## config.mk

```make
export PLATFORM = ihp-sg13g2
export DESIGN_NAME = uart_autobaud
export DESIGN_NICKNAME = d
export VERILOG_FILES = /design/src/rtl/uart_autobaud_pkg.sv /design/src/rtl/uart_autobaud_rx_sync.sv /design/src/rtl/uart_autobaud.sv
export SDC_FILE = /design/constraint.sdc
export NUM_CORES = 1
export LEC_CHECK = 0
export ABC_CLOCK_PERIOD_IN_PS = 3700
export BUFFER_PORTS_ARGS = -buffer_cell sg13g2_buf_2
export CAP_MARGIN = 20
export CORE_MARGIN = 35
export CORE_UTILIZATION = 50
export DETAILED_ROUTE_END_ITERATION = 8
export HOLD_SLACK_MARGIN = 0.05
export PLACE_DENSITY = 0.67
export SLEW_MARGIN = 20
export SYNTH_ARGS = -nofsm -noshare
export SYNTH_HDL_FRONTEND = slang
export SYNTH_HIERARCHICAL = 1
export SYNTH_SLANG_ARGS = --single-unit
```

## constraint.sdc

```tcl
create_clock -name clk_i -period 3.7 [get_ports clk_i]
set_input_delay 1.11 -clock clk_i [delete_from_list [all_inputs] [get_ports clk_i]]
set_output_delay 1.11 -clock clk_i [all_outputs]
set_load 0.02 [all_outputs]
```

## src/rtl/uart_autobaud_pkg.sv

```systemverilog
// Shared definitions for the auto-baud controller: FSM encoding, sizing helpers, sync character.
package uart_autobaud_pkg;

  typedef enum logic [2:0] {
    StIdle,
    StWaitIdle,
    StWaitStart,
    StMeasure,
    StCheck
  } state_e;

  // Character the remote end sends for measurement; its falling edges are 2 bit times apart.
  localparam logic [7:0] SYNC_CHAR = 8'h55;

  // Fractional bits of the measured 8-bit-time count: 3 for the 8 bits, plus log2(OVERSAMPLE).
  function automatic int unsigned calc_s(input int unsigned oversample);
    return 3 + $clog2(oversample);
  endfunction

endpackage

```

## src/rtl/uart_autobaud_rx_sync.sv

```systemverilog
// Two-flop synchronizer for the raw RX line plus a falling-edge detector; all flops idle high.
module uart_rx_sync (
  input  logic clk_i,
  input  logic reset_ni,
  input  logic rx_i,
  output logic rx_o,
  output logic fall_o
);

  logic r_meta;
  logic r_sync;
  logic r_prev;

  // Synchronizer chain and one-cycle history for edge detection.
  always_ff @(posedge clk_i or negedge reset_ni) begin
    if (!reset_ni) begin
      r_meta <= 1'b1;
      r_sync <= 1'b1;
      r_prev <= 1'b1;
    end else begin
      r_meta <= rx_i;
      r_sync <= r_meta;
      r_prev <= r_sync;
    end
  end

  assign rx_o   = r_sync;
  assign fall_o = r_prev & ~r_sync;

endmodule

```

## src/rtl/uart_autobaud.sv

```systemverilog
// Auto-baud controller: times four 0x55 falling-edge intervals and derives the baud divisor.
module uart_autobaud
  import uart_autobaud_pkg::*;
#(
  parameter int unsigned OVERSAMPLE = 16,
  parameter int unsigned DIV_W      = 16,
  parameter int unsigned DEF_DIV    = 1,
  parameter int unsigned MIN_IDLE   = 64
) (
  input  logic             clk_i,
  input  logic             reset_ni,
  input  logic             rx_i,
  input  logic             start_i,
  input  logic             abort_i,
  output logic [DIV_W-1:0] divisor_o,
  output logic             valid_o,
  output logic             busy_o,
  output logic             done_o,
  output logic             error_o
);

  localparam int unsigned S     = calc_s(OVERSAMPLE);
  localparam int unsigned CNT_W = DIV_W + S;
  localparam int unsigned XW    = CNT_W + 2;
  localparam int unsigned IW    = (MIN_IDLE > 1) ? $clog2(MIN_IDLE) : 1;
  localparam logic [IW-1:0] IDLE_LAST = IW'(MIN_IDLE - 1);

  state_e           r_state, w_state_next;
  logic [IW-1:0]    r_idle, w_idle_next;
  logic [CNT_W-1:0] r_cnt, w_cnt_next, w_cnt_inc;
  logic [CNT_W-1:0] r_t2, w_t2_next;
  logic [CNT_W-1:0] r_t8, w_t8_next;
  logic [2:0]       r_edges, w_edges_next, w_edges_inc;
  logic [DIV_W-1:0] r_div, w_div_next;
  logic             r_valid, w_valid_next;
  logic             r_done, w_done_next;
  logic             r_error, w_error_next;

  logic             w_rx;
  logic             w_fall;

  logic [XW-1:0]    w_t8x, w_t2x4, w_sum, w_d, w_diff, w_tol;
  logic             w_chk_ok;

  uart_rx_sync u_rx_sync (
    .clk_i    (clk_i),
    .reset_ni (reset_ni),
    .rx_i     (rx_i),
    .rx_o     (w_rx),
    .fall_o   (w_fall)
  );

  // Saturating cycle counter; latching the incremented value counts the edge cycle itself.
  assign w_cnt_inc   = (&r_cnt) ? r_cnt : r_cnt + CNT_W'(1);
  assign w_edges_inc = r_edges + 3'd1;

  // Rounded divisor and consistency between the 2-bit and 8-bit interval measurements.
  assign w_t8x    = {2'b00, r_t8};
  assign w_t2x4   = {r_t2, 2'b00};
  assign w_sum    = w_t8x + (XW'(1) << (S - 1));
  assign w_d      = w_sum >> S;
  assign w_diff   = (w_t8x >= w_t2x4) ? (w_t8x - w_t2x4) : (w_t2x4 - w_t8x);
  assign w_tol    = w_t8x >> 2;
  assign w_chk_ok = (w_d != '0) && (w_d[XW-1:DIV_W] == '0) && (w_diff <= w_tol);

  // State and datapath registers.
  always_ff @(posedge clk_i or negedge reset_ni) begin
    if (!reset_ni) begin
      r_state <= StIdle;
      r_idle  <= '0;
      r_cnt   <= '0;
      r_t2    <= '0;
      r_t8    <= '0;
      r_edges <= '0;
      r_div   <= DIV_W'(DEF_DIV);
      r_valid <= 1'b0;
      r_done  <= 1'b0;
      r_error <= 1'b0;
    end else begin
      r_state <= w_state_next;
      r_idle  <= w_idle_next;
      r_cnt   <= w_cnt_next;
      r_t2    <= w_t2_next;
      r_t8    <= w_t8_next;
      r_edges <= w_edges_next;
      r_div   <= w_div_next;
      r_valid <= w_valid_next;
      r_done  <= w_done_next;
      r_error <= w_error_next;
    end
  end

  // Next-state logic; abort beats every other event outside IDLE.
  always_comb begin
    w_state_next = r_state;
    w_idle_next  = r_idle;
    w_cnt_next   = r_cnt;
    w_t2_next    = r_t2;
    w_t8_next    = r_t8;
    w_edges_next = r_edges;
    w_div_next   = r_div;
    w_valid_next = r_valid;
    w_done_next  = 1'b0;
    w_error_next = 1'b0;

    if ((r_state != StIdle) && abort_i) begin
      w_state_next = StIdle;
    end else begin
      unique case (r_state)
        StIdle: begin
          if (start_i) begin
            w_state_next = StWaitIdle;
            w_idle_next  = '0;
          end
        end
        StWaitIdle: begin
          if (!w_rx) begin
            w_idle_next = '0;
          end else if (r_idle == IDLE_LAST) begin
            w_state_next = StWaitStart;
          end else begin
            w_idle_next = r_idle + IW'(1);
          end
        end
        StWaitStart: begin
          if (w_fall) begin
            w_cnt_next   = '0;
            w_edges_next = '0;
            w_state_next = StMeasure;
          end
        end
        StMeasure: begin
          w_cnt_next = w_cnt_inc;
          if (&r_cnt) begin
            w_error_next = 1'b1;
            w_state_next = StIdle;
          end else if (w_fall) begin
            w_edges_next = w_edges_inc;
            if (w_edges_inc == 3'd1) begin
              w_t2_next = w_cnt_inc;
            end
            if (w_edges_inc == 3'd4) begin
              w_t8_next    = w_cnt_inc;
              w_state_next = StCheck;
            end
          end
        end
        StCheck: begin
          if (w_chk_ok) begin
            w_div_next   = w_d[DIV_W-1:0];
            w_valid_next = 1'b1;
            w_done_next  = 1'b1;
          end else begin
            w_error_next = 1'b1;
          end
          w_state_next = StIdle;
        end
        default: begin
          w_state_next = StIdle;
        end
      endcase
    end
  end

  assign divisor_o = r_div;
  assign valid_o   = r_valid;
  assign done_o    = r_done;
  assign error_o   = r_error;
  // Result pulse is registered, so keep busy high through the cycle it is visible.
  assign busy_o    = (r_state != StIdle) | r_done | r_error;

endmodule

```

## ihp-sg13g2_excerpts/config.mk

```make
# Excerpt of ihp-sg13g2/config.mk
# The design's config.mk overrides what is set with ?=.
export DONT_USE_CELLS += \
sg13g2_lgcp_1 \
sg13g2_sighold \
sg13g2_slgcp_1 \
sg13g2_dfrbp_2
export IO_PLACER_V ?= Metal2
export IO_PLACER_H ?= Metal3
export CORE_MARGIN ?= 17.5
export PLACE_DENSITY ?= 0.65
export MIN_ROUTING_LAYER    ?= Metal2
export MAX_ROUTING_LAYER    ?= Metal5
```

## ihp-sg13g2_excerpts/tech.lef

```lef
# Excerpt of ihp-sg13g2/lef/sg13g2_tech.lef
LAYER Metal2
  TYPE ROUTING ;
  DIRECTION VERTICAL ;
  PITCH 0.48 ;
  WIDTH 0.20 ;
END Metal2
LAYER Metal3
  TYPE ROUTING ;
  DIRECTION HORIZONTAL ;
  PITCH 0.42 ;
  WIDTH 0.20 ;
END Metal3
LAYER Metal4
  TYPE ROUTING ;
  DIRECTION VERTICAL ;
  PITCH 0.48 ;
  WIDTH 0.20 ;
END Metal4
LAYER Metal5
  TYPE ROUTING ;
  DIRECTION HORIZONTAL ;
  PITCH 0.42 ;
  WIDTH 0.20 ;
END Metal5
# Excerpt of ihp-sg13g2/lef/sg13g2_stdcell.lef
SITE CoreSite
  CLASS CORE ;
  SIZE 0.48 BY 3.78 ;
END CoreSite
```

## ihp-sg13g2_excerpts/setRC.tcl

```tcl
# Excerpt of ihp-sg13g2/setRC.tcl
# kohm/um and pF/um, for estimates until the routed wires are extracted.
set_layer_rc -layer Metal2 -resistance 2.53519E-03 -capacitance 1.69121E-04
set_layer_rc -layer Metal3 -resistance 1.54329E-03 -capacitance 1.82832E-04
set_layer_rc -layer Metal4 -resistance 6.31424E-04 -capacitance 1.66454E-04
set_layer_rc -layer Metal5 -resistance 6.84051E-04 -capacitance 8.57431E-05
set_wire_rc -signal -resistance 2.07259E-03 -capacitance 1.73072E-04
set_wire_rc -clock -resistance 2.48603E-03 -capacitance 1.44812E-04
```

## ihp-sg13g2_excerpts/cells.lib

```liberty
/* An excerpt, not the whole library; the values are those that the flow read. Cells: for some kinds
   of gate, the type with the most instances after synthesis (run 1). Some cells of the worst setup
   path after synthesis (run 1) are included. Some of that path's arcs have their delay table, with
   only the index points near the path's slews and loads. Where several tables fit an arc's edges,
   the slowest sets its delay; tables that set no delay on this path are left out. Other cells,
   attributes and tables are omitted. */
/* ihp-sg13g2/lib/sg13g2_stdcell_typ_1p20V_25C.lib */
library (sg13g2_stdcell_typ_1p20V_25C) {
  delay_model : table_lookup;
  capacitive_load_unit (1,pf);
  leakage_power_unit : "1pW";
  time_unit : "1ns";
  voltage_unit : "1V";
  nom_temperature : 25;
  nom_voltage : 1.2;
  operating_conditions (sg13g2_stdcell_typ_1p20V_25C) {
    process : 1;
    temperature : 25;
    voltage : 1.2;
  }
  lu_table_template (TIMING_DELAY_7x7ds1) {
    variable_1 : input_net_transition;
    variable_2 : total_output_net_capacitance;
  }
  cell (sg13g2_a21o_1) {
    area : 12.7008;
    pin (X) {
      direction : "output";
      function : "((A1*A2)+B1)";
      max_capacitance : 0.3;
      timing () {
        related_pin : "A2";
        timing_sense : positive_unate;
        timing_type : combinational;
        when : "!B1";
        cell_rise (TIMING_DELAY_7x7ds1) {
          index_1 ("0.0186, 0.0966");
          index_2 ("0.001, 0.0234");
          values ( \
            "0.0846909, 0.155278", \
            "0.117911, 0.188922" \
          );
        }
      }
    }
    pin (A1) {
      direction : "input";
      capacitance : 0.00271758;
    }
    pin (A2) {
      direction : "input";
      capacitance : 0.00280734;
    }
    pin (B1) {
      direction : "input";
      capacitance : 0.00263163;
    }
  }
  cell (sg13g2_a21oi_1) {
    area : 9.072;
    cell_leakage_power : 114.477;
    pin (Y) {
      direction : "output";
      function : "!((A1*A2)+B1)";
      max_capacitance : 0.3;
    }
    pin (A1) {
      direction : "input";
      capacitance : 0.00301392;
    }
    pin (A2) {
      direction : "input";
      capacitance : 0.00304949;
    }
    pin (B1) {
      direction : "input";
      capacitance : 0.00287829;
    }
  }
  cell (sg13g2_buf_2) {
    area : 9.072;
    pin (X) {
      direction : "output";
      function : "A";
      max_capacitance : 0.6;
      timing () {
        related_pin : "A";
        timing_sense : positive_unate;
        timing_type : combinational;
        cell_fall (TIMING_DELAY_7x7ds1) {
          index_1 ("0.0186, 0.0966");
          index_2 ("0.001, 0.0468");
          values ( \
            "0.0610477, 0.122568", \
            "0.0973287, 0.160149" \
          );
        }
      }
    }
    pin (A) {
      direction : "input";
      capacitance : 0.00261926;
    }
  }
  cell (sg13g2_dfrbpq_1) {
    area : 48.9888;
    cell_leakage_power : 510.516;
    pin (Q) {
      direction : "output";
      function : "IQ";
      max_capacitance : 0.3;
      timing () {
        related_pin : "CLK";
        timing_sense : non_unate;
        timing_type : rising_edge;
        cell_fall (TIMING_DELAY_7x7ds1) {
          index_1 ("0.0186, 0.0966");
          index_2 ("0.001, 0.0234");
          values ( \
            "0.154285, 0.209118", \
            "0.191894, 0.246853" \
          );
        }
      }
    }
    pin (CLK) {
      direction : "input";
      capacitance : 0.00276968;
    }
    pin (D) {
      direction : "input";
      capacitance : 0.00141962;
    }
    pin (RESET_B) {
      direction : "input";
      capacitance : 0.00508666;
    }
    ff (IQ,IQN) {
      clear : "RESET_B'";
      clocked_on : "CLK";
      next_state : "D";
    }
  }
  cell (sg13g2_mux2_1) {
    area : 18.144;
    pin (X) {
      direction : "output";
      function : "(!S*A0)+(S*A1)";
      max_capacitance : 0.3;
      timing () {
        related_pin : "S";
        timing_sense : negative_unate;
        timing_type : combinational;
        when : "(A0 * !A1)";
        cell_rise (TIMING_DELAY_7x7ds1) {
          index_1 ("0.0186, 0.0966, 0.174");
          index_2 ("0.001, 0.0234");
          values ( \
            "0.115562, 0.184804", \
            "0.148863, 0.218209", \
            "0.169573, 0.238893" \
          );
        }
      }
    }
    pin (A0) {
      direction : "input";
      capacitance : 0.00278055;
    }
    pin (A1) {
      direction : "input";
      capacitance : 0.00288461;
    }
    pin (S) {
      direction : "input";
      capacitance : 0.00505031;
    }
  }
  cell (sg13g2_nand2_1) {
    area : 7.2576;
    cell_leakage_power : 81.2456;
    pin (Y) {
      direction : "output";
      function : "!(A*B)";
      max_capacitance : 0.3;
    }
    pin (A) {
      direction : "input";
      capacitance : 0.00288593;
    }
    pin (B) {
      direction : "input";
      capacitance : 0.00297812;
    }
  }
  cell (sg13g2_nand2b_1) {
    area : 9.072;
    pin (Y) {
      direction : "output";
      function : "!(!A_N*B)";
      max_capacitance : 0.3;
      timing () {
        related_pin : "A_N";
        timing_sense : positive_unate;
        timing_type : combinational;
        cell_fall (TIMING_DELAY_7x7ds1) {
          index_1 ("0.0186, 0.0966");
          index_2 ("0.001, 0.0234, 0.039");
          values ( \
            "0.0626503, 0.158686, 0.222765", \
            "0.0948581, 0.191487, 0.25572" \
          );
        }
      }
    }
    pin (A_N) {
      direction : "input";
      capacitance : 0.00224218;
    }
    pin (B) {
      direction : "input";
      capacitance : 0.00302537;
    }
  }
  cell (sg13g2_nor2_1) {
    area : 7.2576;
    cell_leakage_power : 82.9235;
    pin (Y) {
      direction : "output";
      function : "!(A+B)";
      max_capacitance : 0.3;
    }
    pin (A) {
      direction : "input";
      capacitance : 0.00304068;
    }
    pin (B) {
      direction : "input";
      capacitance : 0.00291906;
    }
  }
  cell (sg13g2_o21ai_1) {
    area : 9.072;
    cell_leakage_power : 126.64;
    pin (Y) {
      direction : "output";
      function : "!((A1+A2)*B1)";
      max_capacitance : 0.3;
    }
    pin (A1) {
      direction : "input";
      capacitance : 0.00337155;
    }
    pin (A2) {
      direction : "input";
      capacitance : 0.0033406;
    }
    pin (B1) {
      direction : "input";
      capacitance : 0.00320963;
    }
  }
  cell (sg13g2_or3_1) {
    area : 12.7008;
    pin (X) {
      direction : "output";
      function : "(A+B+C)";
      max_capacitance : 0.3;
      timing () {
        related_pin : "B";
        timing_sense : positive_unate;
        timing_type : combinational;
        cell_rise (TIMING_DELAY_7x7ds1) {
          index_1 ("0.0966, 0.174, 0.3294");
          index_2 ("0.001, 0.0234, 0.039");
          values ( \
            "0.100845, 0.168181, 0.211721", \
            "0.126526, 0.195142, 0.23864", \
            "0.163857, 0.234807, 0.278529" \
          );
        }
      }
    }
    pin (A) {
      direction : "input";
      capacitance : 0.00259423;
    }
    pin (B) {
      direction : "input";
      capacitance : 0.00252763;
    }
    pin (C) {
      direction : "input";
      capacitance : 0.00240308;
    }
  }
  cell (sg13g2_xnor2_1) {
    area : 14.5152;
    pin (Y) {
      direction : "output";
      function : "!(A^B)";
      max_capacitance : 0.3;
      timing () {
        related_pin : "A";
        timing_sense : positive_unate;
        timing_type : combinational;
        when : "B";
        cell_rise (TIMING_DELAY_7x7ds1) {
          index_1 ("0.0186, 0.0966, 0.174");
          index_2 ("0.001, 0.0234, 0.039");
          values ( \
            "0.0729248, 0.140903, 0.184162", \
            "0.10391, 0.172873, 0.216345", \
            "0.125105, 0.195179, 0.238819" \
          );
        }
      }
    }
    pin (A) {
      direction : "input";
      capacitance : 0.00562179;
    }
    pin (B) {
      direction : "input";
      capacitance : 0.00508831;
    }
  }
}
```

# Cells and area after synthesis (run 1), for the excerpt's cell types

Instances and area:

| library cell     | number | area of all instances (sq um) |
|---|---|---|
| o21ai_1          | 135    | 1224.7 |
| nor2_1           | 109    | 791.1 |
| dfrbpq_1         | 103    | 5045.8 |
| a21oi_1          | 100    | 907.2 |
| nand2_1          | 93     | 675.0 |
| xnor2_1          | 67     | 972.5 |
| nand2b_1         | 36     | 326.6 |
| mux2_1           | 35     | 635.0 |
| buf_2            | 22     | 199.6 |
| a21o_1           | 17     | 215.9 |
| or3_1            | 16     | 203.2 |
| other types (27) | 484    | 4834.8 |
| total            | 1217   | 16031.4 |

# Cell delays on the worst setup path before layout (run 1)

Ideal clock, no wire load.

Path kind: register to register
Launch clock arrival: 0.0000 ns

Arc by arc:

| library cell | timing arc | edges        | slew at the input (ns) | fanout | output load (pF) | cell delay (ns) |
|---|---|---|---|---|---|---|
| dfrbpq_1     | CLK -> Q   | rise -> fall | 0.0000                 | 1      | 0.0026           | 0.1492 |
| buf_2        | A -> X     | fall -> fall | 0.0190                 | 7      | 0.0248           | 0.0932 |
| nand2b_1     | A_N -> Y   | fall -> fall | 0.0502                 | 1      | 0.0036           | 0.0866 |
| buf_4        | A -> X     | fall -> fall | 0.0400                 | 8      | 0.0227           | 0.0878 |
| a221oi_1     | B2 -> Y    | fall -> rise | 0.0328                 | 4      | 0.0111           | 0.2024 |
| or3_1        | B -> X     | rise -> rise | 0.2063                 | 1      | 0.0027           | 0.1394 |
| buf_2        | A -> X     | rise -> rise | 0.0292                 | 5      | 0.0149           | 0.0825 |
| a21o_2       | A1 -> X    | rise -> rise | 0.0423                 | 4      | 0.0116           | 0.1158 |
| a21o_1       | A2 -> X    | rise -> rise | 0.0431                 | 1      | 0.0039           | 0.1041 |
| buf_4        | A -> X     | rise -> rise | 0.0324                 | 5      | 0.0156           | 0.0902 |
| buf_4        | A -> X     | rise -> rise | 0.0335                 | 10     | 0.0306           | 0.1031 |
| nand2_1      | B -> Y     | rise -> fall | 0.0478                 | 5      | 0.0230           | 0.1402 |
| mux2_1       | S -> X     | fall -> rise | 0.1423                 | 2      | 0.0108           | 0.1913 |
| xnor2_1      | A -> Y     | rise -> rise | 0.0622                 | 1      | 0.0031           | 0.0967 |
| nand4_1      | D -> Y     | rise -> fall | 0.0662                 | 3      | 0.0084           | 0.1578 |
| or4_1        | B -> X     | fall -> fall | 0.1337                 | 1      | 0.0032           | 0.2258 |
| o21ai_1      | A2 -> Y    | fall -> rise | 0.0431                 | 1      | 0.0035           | 0.0853 |
| o21ai_1      | A1 -> Y    | rise -> fall | 0.0743                 | 2      | 0.0084           | 0.0988 |
| nand2_2      | B -> Y     | fall -> rise | 0.0727                 | 2      | 0.0260           | 0.0844 |
| inv_8        | A -> Y     | rise -> fall | 0.0737                 | 8      | 0.0518           | 0.0479 |
| buf_16       | A -> X     | fall -> fall | 0.0348                 | 10     | 0.0465           | 0.0789 |
| mux2_1       | S -> X     | fall -> rise | 0.0252                 | 1      | 0.0014           | 0.1196 |

Arrival: 2.5812 ns
Data required time: 3.5816 ns
Path slack: 1.0004 ns

==> impl_results.md, run 1 <==
* Total die area at 0.06203 sq mm
* Endpoint of the worst register-to-register path: divisor_o[13]$_DFFE_PN0P_
* Clock period minus final worst setup slack at 3.418 ns
* Initial antenna violation count at 0
* Maximum achievable frequency at 292.6 MHz
* Clock buffer depth at 2
* Floorplan die height at 249.1 um
* Die W at 249.1 um
* Metal3 routed WL at 16960 um
* Clock sink total at 103
* Routed vias/inst at 7.099
* Cell Rows at 46
* Total negative slack at 0 ns
* Root buffer cell: sg13g2_buf_8
* Worst-path fanout max at 8
* Routed len/inst at 29.24 um
* Number of pins exceeding their max-slew limit in the final report at 0
* # DRC at 0
* Count of vias placed by the detailed router at 8909
* Metal2 Routed Length at 17100 um
* Cell Chain, Critical Path: nand2b_1 -> a221oi_1 -> or3_1 -> a21o_2 -> a21o_1 -> buf_1 -> buf_1 -> buf_1 -> a21oi_1 -> nor4_2 -> a221oi_1 -> a22oi_1 -> nor2_1 -> nand3b_1 -> o21ai_1 -> nand2_2 -> inv_8 -> buf_1 -> mux2_1
* Antenna diode count at 0
* Worst vdd ir at 4.654 mV
* Global-route wire length before repair at 56790 um
* Overall power consumption at 0.002548 W
* Remaining max-slew budget at the tightest pin at 81.07%
* Clock network latency to the later pin of the worst-skew pair at 0.30 ns
* Cts bufs inserted at 17
* Final Net Count at 1253
* Sequential-to-total area share from yosys stat at 31.47%
* CP dominant cell by count: sg13g2_buf_1
* Kind of end point of the critical path: flop
* Top delay family on crit path: compound AO/OA/AOI/OAI gates
* Clock tree from TritonCTS: built
* Actual slew at the worst max-slew pin at 0.4746 ns
* Endpoint of the worst hold-timing path: u_rx_sync/rx_o$_DFF_PN1_
* Crit path DAT at 3.60 ns
* Outcome: finished with violations
* Max Cap Viol at 0
* Antenna Nets Post-Route at 0
* Post-CTS clock slew at the launch and capture registers of the worst setup and hold paths at 0.03 ns
* Via count of the first global-routing pass at 8601
* Total nets after synthesis at 1222
* CTS H-Tree Depth at 4
* Number of hold-slack violations in the final timing report at 0
* Critical path's slowest cell: sg13g2_a221oi_1
* Drt pass-1 iters at 5
* Largest net degree at the start of global routing at 17
* Worst min path class: reg -> reg
* Violated checks: max-fanout violations
* Final setup violation count at 0
* Largest stage delay on the critical path at 0.29 ns
* Worst clock skew at 0.006198 ns
* Tapcells inserted at 0
* Critical path type: reg -> reg
* Leakage at 968.7 nW
* RSZ-0062 raised after global routing: false
* Pwr per Cell Area at 151.4 mW/mm^2
* Cell area after synthesis at 0.01603 sq mm
* Total gr overflow at 0
* CP Launch Type: flop
* Register bit total from synthesis at 103
* Required time reported for the critical path endpoint at 3.88 ns
* Count of cell types in the netlist at 38
* Initial Util at 51.64%
* Top_reg_cell synth: sg13g2_dfrbpq_1
* Area added between synthesis and finish at 4.957%
* Part of the cycle the worst path needs at 92.37%
* Routed wl Metal4 at 2478 um
* Post-Route WL at 36700 um
* CORE AREA at 0.03105 sq mm
* Layout cell share with drive strength beyond 1 at 4.303%
* Startpoint of the most critical hold path: u_rx_sync/r_meta$_DFF_PN1_
* Syn_area_per_cell at 13.17 sq um
* Worst reg2reg setup slack at 0.28 ns
* Num ports at 25
* Total of buffers placed on input and output ports at 24
* Initial detailed-routing violation count at 716
* WP buf/inv at 5
* Synth warnings at 4
* Detailed-placement wirelength estimate at 29560 um
* Pins over their fanout limit at 1
* Cell depth of the worst flop-to-flop path at 19
* Global router's overall resource usage at 7.728%
* Worst Hold Path Cells at 0
* Routability cong. at 0.5167
* Post-synthesis cell count at 1217
* RR Startpoint: r_t2[0]$_DFFE_PN0P_
Yosys cell counts, drive strengths merged, types with 21 or more instances:
master,n,area share [%]
nor3,41,2.4
a21oi,100,5.7
buf,117,6.3
o21ai,135,7.6
dfrbpq,103,31
nand3,31,1.8
nor2,110,5.0
a221oi,49,4.4
mux2,35,4.0
nand2b,36,2.0
nand4,21,1.4
nand2,95,4.3
xnor2,67,6.1
and2,33,1.9
nor2b,37,2.1
inv,60,2.1
nor4,23,1.6
xor2,23,2.1
what timing repair did:
action | in CTS | in global routing
hold buffers | 0 | 0
gates resized for setup | 0 | 1
setup endpoints to repair | 0 | 11
setup buffers | 0 | 1
cell usage in the layout (no fill, tap or decap), drive strengths merged:
cell type    n
o21ai      135
a21oi      100
mux2        35
nor4        23
nand3b       7
nor2       110
xor2        23
or3         16
nand2       95
and2        33
nor3        41
nor2b       37
dfrbpq     103
and3        10
xnor2       67
a221oi      49
a21o        18
a22oi       16
or2         15
inv         69
buf        146
nand4       21
or4         10
and4         9
nand2b      36
nand3       31
final cells by class:
class,instances,area [sq um]
fill,1806,14220
sequential,103,5046
multi-input combinational,937,9654
clock buffer,17,749.3
inverter,60,339.3
timing repair buffer,129,988.8
clock inverter,9,48.99
registers in the layout, indices dropped and copies added (netlist names):
signal and cells:
done_o 1, error_o 1, r_t2 23, divisor_o 16, r_edges 3, u_rx_sync/r_prev 1, r_cnt 23, u_rx_sync/rx_o 1
u_rx_sync/r_meta 1, r_state 3, valid_o 1, r_t8 23, r_idle 6
through the flow:
stage | setup slack, ns | std cells | cell area (sq um) | hold WS (ns) | utilization [%]
2_1_floorplan | 1.000 | 1217 | 16030 | 0.1836 | -
3_3_place_gp | 0.3395 | 1228 | 16010 | 0.1850 | 51.56
3_5_place_dp | 0.2189 | 1228 | 16010 | 0.1874 | 51.56
4_1_cts | 0.2250 | 1254 | 16810 | 0.1983 | 54.13
5_1_grt | 0.02226 | 1255 | 16830 | 0.1992 | 54.20
6_report | 0.2824 | 1255 | 16830 | 0.1952 | 54.20
power by group:
part           switching, W  internal [W]
clock network      0.000355      0.000655
logic             0.0000474     0.0000214
registers        0.00000738       0.00146
per-layer routing:
metal / track usage [%] / share of wire, % / vias up
Metal4: 0.2555 / 6.8 / 11
Metal5: 0.03899 / 0.45 / -
Metal3: 12.95 / 46 / 387
Metal1: - / - / 4376
Metal2: 18.18 / 47 / 4135
worst max path at each step:
stage / startpoint / to / slack, ns / depth (start not counted)
floorplan: r_t8[2]$_DFFE_PN0P_ / divisor_o[9]$_DFFE_PN0P_ / 1.00 / 21
global placement: r_t2[0]$_DFFE_PN0P_ / divisor_o[0]$_DFFE_PN1P_ / 0.34 / 16
detailed placement: r_t2[0]$_DFFE_PN0P_ / divisor_o[13]$_DFFE_PN0P_ / 0.22 / 19
CTS: r_t2[0]$_DFFE_PN0P_ / divisor_o[13]$_DFFE_PN0P_ / 0.23 / 19
global route: r_t2[0]$_DFFE_PN0P_ / divisor_o[13]$_DFFE_PN0P_ / 0.02 / 19
finish: r_t2[0]$_DFFE_PN0P_ / divisor_o[13]$_DFFE_PN0P_ / 0.28 / 19
cells by family after synthesis:
logic type	synth area share [%]
and+or+nand+nor	27.79
AOI/OAI and AO/OA	20.26
buffers and inverters	8.375
DFF	31.47
xor gates and xnor gates	8.149
muxes	3.961
Note: power is estimated with default switching activity, not from simulation.
==> inputs of run 2 (changes only) <==
--- a/config.mk
+++ b/config.mk
@@ -8,6 +8,7 @@
 export ABC_CLOCK_PERIOD_IN_PS = 3700
 export BUFFER_PORTS_ARGS = -buffer_cell sg13g2_buf_2
 export CAP_MARGIN = 20
+export CORE_ASPECT_RATIO = 1.4
 export CORE_MARGIN = 35
 export CORE_UTILIZATION = 50
 export DETAILED_ROUTE_END_ITERATION = 8
==> impl_results.md, run 2 (synthesis results as in run 1) <==
* CORE AREA at 0.03143 sq mm (was 0.03105 sq mm)
* Metal3 routed WL at 14540 um (was 16960 um)
* Root buffer cell: sg13g2_buf_8 (unchanged)
* Layout cell share with drive strength beyond 1 at 4.837% (was 4.303%)
* Total gr overflow at 0 (unchanged)
* Antenna Nets Post-Route at 0 (unchanged)
* Count of vias placed by the detailed router at 9013 (was 8909)
* Clock tree from TritonCTS: built (unchanged)
* Required time reported for the critical path endpoint at 3.89 ns (was 3.88 ns)
* Max Cap Viol at 0 (unchanged)
* Actual slew at the worst max-slew pin at 0.5564 ns (was 0.4746 ns)
* Clock network latency to the later pin of the worst-skew pair at 0.31 ns (was 0.30 ns)
* Violated checks: max-fanout violations (unchanged)
* Total die area at 0.06239 sq mm (was 0.06203 sq mm)
* # DRC at 0 (unchanged)
* Routability cong. at 0.5192 (was 0.5167)
* Drt pass-1 iters at 5 (unchanged)
* CP Launch Type: flop (unchanged)
* Clock network fraction of design power at 39.5% (was 39.6%)
* Tapcells inserted at 0 (unchanged)
* Critical path type: reg -> reg (unchanged)
* Final Net Count at 1259 (was 1253)
* Number of hold-slack violations in the final timing report at 0 (unchanged)
* Worst Hold Path Cells at 0 (unchanged)
* Largest registers: r_cnt x23, r_t2 x23, r_t8 x23 (unchanged)
* Leakage at 983.1 nW (was 968.7 nW)
* Initial antenna violation count at 0 (unchanged)
* Via count of the first global-routing pass at 8374 (was 8601)
* Worst vdd ir at 9.985 mV (was 4.654 mV)
* Worst reg2reg setup slack at 0.19 ns (was 0.28 ns)
* Largest net degree at the start of global routing at 17 (unchanged)
* Cts bufs inserted at 17 (unchanged)
* Global router's overall resource usage at 7.879% (was 7.728%)
* Final setup violation count at 0 (unchanged)
* Outcome: finished with violations (unchanged)
* Area added between synthesis and finish at 5.342% (was 4.957%)
* Part of the cycle the worst path needs at 94.74% (was 92.37%)
* Combined area of the multi-input logic cells at 0.009671 sq mm (was 0.009654 sq mm)
* Routed wl Metal4 at 3420 um (was 2478 um)
* Endpoint of the worst register-to-register path: divisor_o[15]$_DFFE_PN0P_ (was divisor_o[13]$_DFFE_PN0P_)
* Sequential share of power at 57.8% (was 57.6%)
* Overall power consumption at 0.002539 W (was 0.002548 W)
* Pins over their fanout limit at 1 (unchanged)
* Worst-path fanout max at 8 (unchanged)
* Clock period minus final worst setup slack at 3.506 ns (was 3.418 ns)
* Clock sink total at 103 (unchanged)
* Gate power share at 2.7% (about the same)
* Startpoint of the most critical hold path: u_rx_sync/r_meta$_DFF_PN1_ (unchanged)
* Cell Chain, Critical Path: nand2b_1 -> o21ai_1 -> a221oi_1 -> nor3_2 -> nor2_2 -> buf_2 -> buf_1 -> a221oi_1 -> a21oi_1 -> xnor2_1 -> a221oi_1 -> a221oi_1 -> o21ai_1 -> o21ai_1 -> nand2_2 -> inv_8 -> buf_1 -> mux2_1 (was nand2b_1 -> a221oi_1 -> or3_1 -> a21o_2 -> a21o_1 -> buf_1 -> buf_1 -> buf_1 -> a21oi_1 -> nor4_2 -> a221oi_1 -> a22oi_1 -> nor2_1 -> nand3b_1 -> o21ai_1 -> nand2_2 -> inv_8 -> buf_1 -> mux2_1)
* Crit path DAT at 3.69 ns (was 3.60 ns)
* Initial detailed-routing violation count at 780 (was 716)
* Num ports at 25 (unchanged)
* Cell Rows at 55 (was 46)
* Critical path's slowest cell: sg13g2_dfrbpq_1 (was sg13g2_a221oi_1)
* Total negative slack at 0 ns (unchanged)
* Proportion of total power due to net switching at 15.77% (was 16.07%)
* Leading cell types in the layout, fill and taps excluded: sg13g2_o21ai_1, sg13g2_nor2_1, sg13g2_buf_1 (was sg13g2_o21ai_1, sg13g2_nor2_1, sg13g2_dfrbpq_1, sg13g2_buf_1, sg13g2_a21oi_1)
* Routed vias/inst at 7.148 (was 7.099)
* WP buf/inv at 4 (was 5)
* Number of pins exceeding their max-slew limit in the final report at 0 (unchanged)
* Endpoint of the worst hold-timing path: u_rx_sync/rx_o$_DFF_PN1_ (unchanged)
* Kind of end point of the critical path: flop (unchanged)
* Clock buffer depth at 2 (unchanged)
* Remaining max-slew budget at the tightest pin at 77.81% (was 81.07%)
* Register area at 0.005046 sq mm (unchanged)
* RR Startpoint: r_t8[13]$_DFFE_PN0P_ (was r_t2[0]$_DFFE_PN0P_)
* Most frequent standard cell in the layout excluding fill and tap cells: sg13g2_o21ai_1 (unchanged)
* Total of buffers placed on input and output ports at 24 (unchanged)
* CTS H-Tree Depth at 4 (unchanged)
* Die W at 221.3 um (was 249.1 um)
* Post-CTS clock slew at the launch and capture registers of the worst setup and hold paths at 0.03 ns (about the same)
* Cell-internal power at 0.002138 W (was 0.002137 W)
* Cell depth of the worst flop-to-flop path at 18 (was 19)
* Post-Route WL at 37460 um (was 36700 um)
* Top delay family on crit path: compound AO/OA/AOI/OAI gates (unchanged)
* CP dominant cell by count: sg13g2_a221oi_1 (was sg13g2_buf_1)
* Initial Util at 51.00% (was 51.64%)
* Net switching power at 0.0004004 W (was 0.0004095 W)
* Fill cell total of the finished layout at 1858 (was 1806)
* Worst clock skew at 0.01495 ns (was 0.006198 ns)
* Largest stage delay on the critical path at 0.31 ns (was 0.29 ns)
* Routed len/inst at 29.71 um (was 29.24 um)
* Maximum achievable frequency at 285.3 MHz (was 292.6 MHz)
* Pwr per Cell Area at 150.3 mW/mm^2 (was 151.4 mW/mm^2)
* Detailed-placement wirelength estimate at 30570 um (was 29560 um)
* RSZ-0062 raised after global routing: false (unchanged)
* Worst min path class: reg -> reg (unchanged)
* Metal2 Routed Length at 19490 um (was 17100 um)
* Floorplan die height at 281.9 um (was 249.1 um)
* Global-route wire length before repair at 57120 um (was 56790 um)
* Antenna diode count at 0 (unchanged)
-- run 2: cell count changes in the layout (fill, tap and decap cells not counted) --
cell / previous run / this run
sg13g2_nand2_1: 93 / 92
sg13g2_nor3_2: 2 / 3
sg13g2_nand2_2: 2 / 3
sg13g2_buf_4: 1 / 0
sg13g2_buf_1: 103 / 105
sg13g2_nand2b_1: 36 / 35
sg13g2_nand2b_2: 0 / 1
sg13g2_nor3_1: 39 / 38
sg13g2_buf_2: 25 / 30
-- run 2: worst max path at each step --
stage | start | end | slack (ns) | depth (start not counted)
final | r_t8[13]$_DFFE_PN0P_ | divisor_o[15]$_DFFE_PN0P_ | 0.19 | 18
after global placement | r_t8[16]$_DFFE_PN0P_ | divisor_o[13]$_DFFE_PN0P_ | 0.29 | 17
after CTS | r_t8[15]$_DFFE_PN0P_ | divisor_o[15]$_DFFE_PN0P_ | 0.18 | 18
after global routing | r_t8[13]$_DFFE_PN0P_ | divisor_o[15]$_DFFE_PN0P_ | 0.009 | 18
after detailed placement | r_t2[0]$_DFFE_PN0P_ | divisor_o[15]$_DFFE_PN0P_ | 0.16 | 18
after floorplan | r_t8[2]$_DFFE_PN0P_ | divisor_o[9]$_DFFE_PN0P_ | 1.00 | 21
-- run 2: stage by stage --
| stage | std cells | area [sq um] | hold slack [ns] | setup slack [ns] | utilization (%) |
|---|---|---|---|---|---|
| after detailed placement | 1224 | 15980 | 0.1868 | 0.1608 | 50.84 |
| final | 1261 | 16890 | 0.1984 | 0.1945 | 53.73 |
| after global placement | 1224 | 15980 | 0.1899 | 0.2942 | 50.84 |
| after global routing | 1261 | 16890 | 0.2052 | 0.008567 | 53.73 |
| after CTS | 1250 | 16780 | 0.1995 | 0.1809 | 53.38 |
| after floorplan | 1217 | 16030 | 0.1836 | 1.000 | - |
-- run 2: final cells by class --
class,count,area share (%)
multi-input cells,937,57.26
flip-flops and latches,103,29.88
clock inverters,9,0.2901
inverters,60,2.009
clock buffers,17,4.437
repair buffers,135,6.124
-- run 2: repair_timing --
item | in CTS | in global routing
setup endpoints to repair | 0 | 15
setup buffers | 0 | 11
hold buffers | 0 | 0
gates resized for setup | 0 | 4
endpoints found under the hold margin | 0 | 0
-- run 2: routing by layer --
metal	GRT usage [%]	part of all wire (%)	up-vias
Metal5	0	0.061	-
Metal4	0.8686	9.1	3
Metal2	20.80	52	4178
Metal1	-	-	4392
Metal3	10.87	39	440
-- run 2: power groups by stage --
stage               logic (W)  clock network, W  registers [W]
floorplan           0.0000447                 0        0.00148
global placement    0.0000684                 0        0.00148
detailed placement  0.0000694                 0        0.00148
CTS                 0.0000693           0.00102        0.00147
global route        0.0000776           0.00106        0.00147
finish              0.0000685           0.00100        0.00147
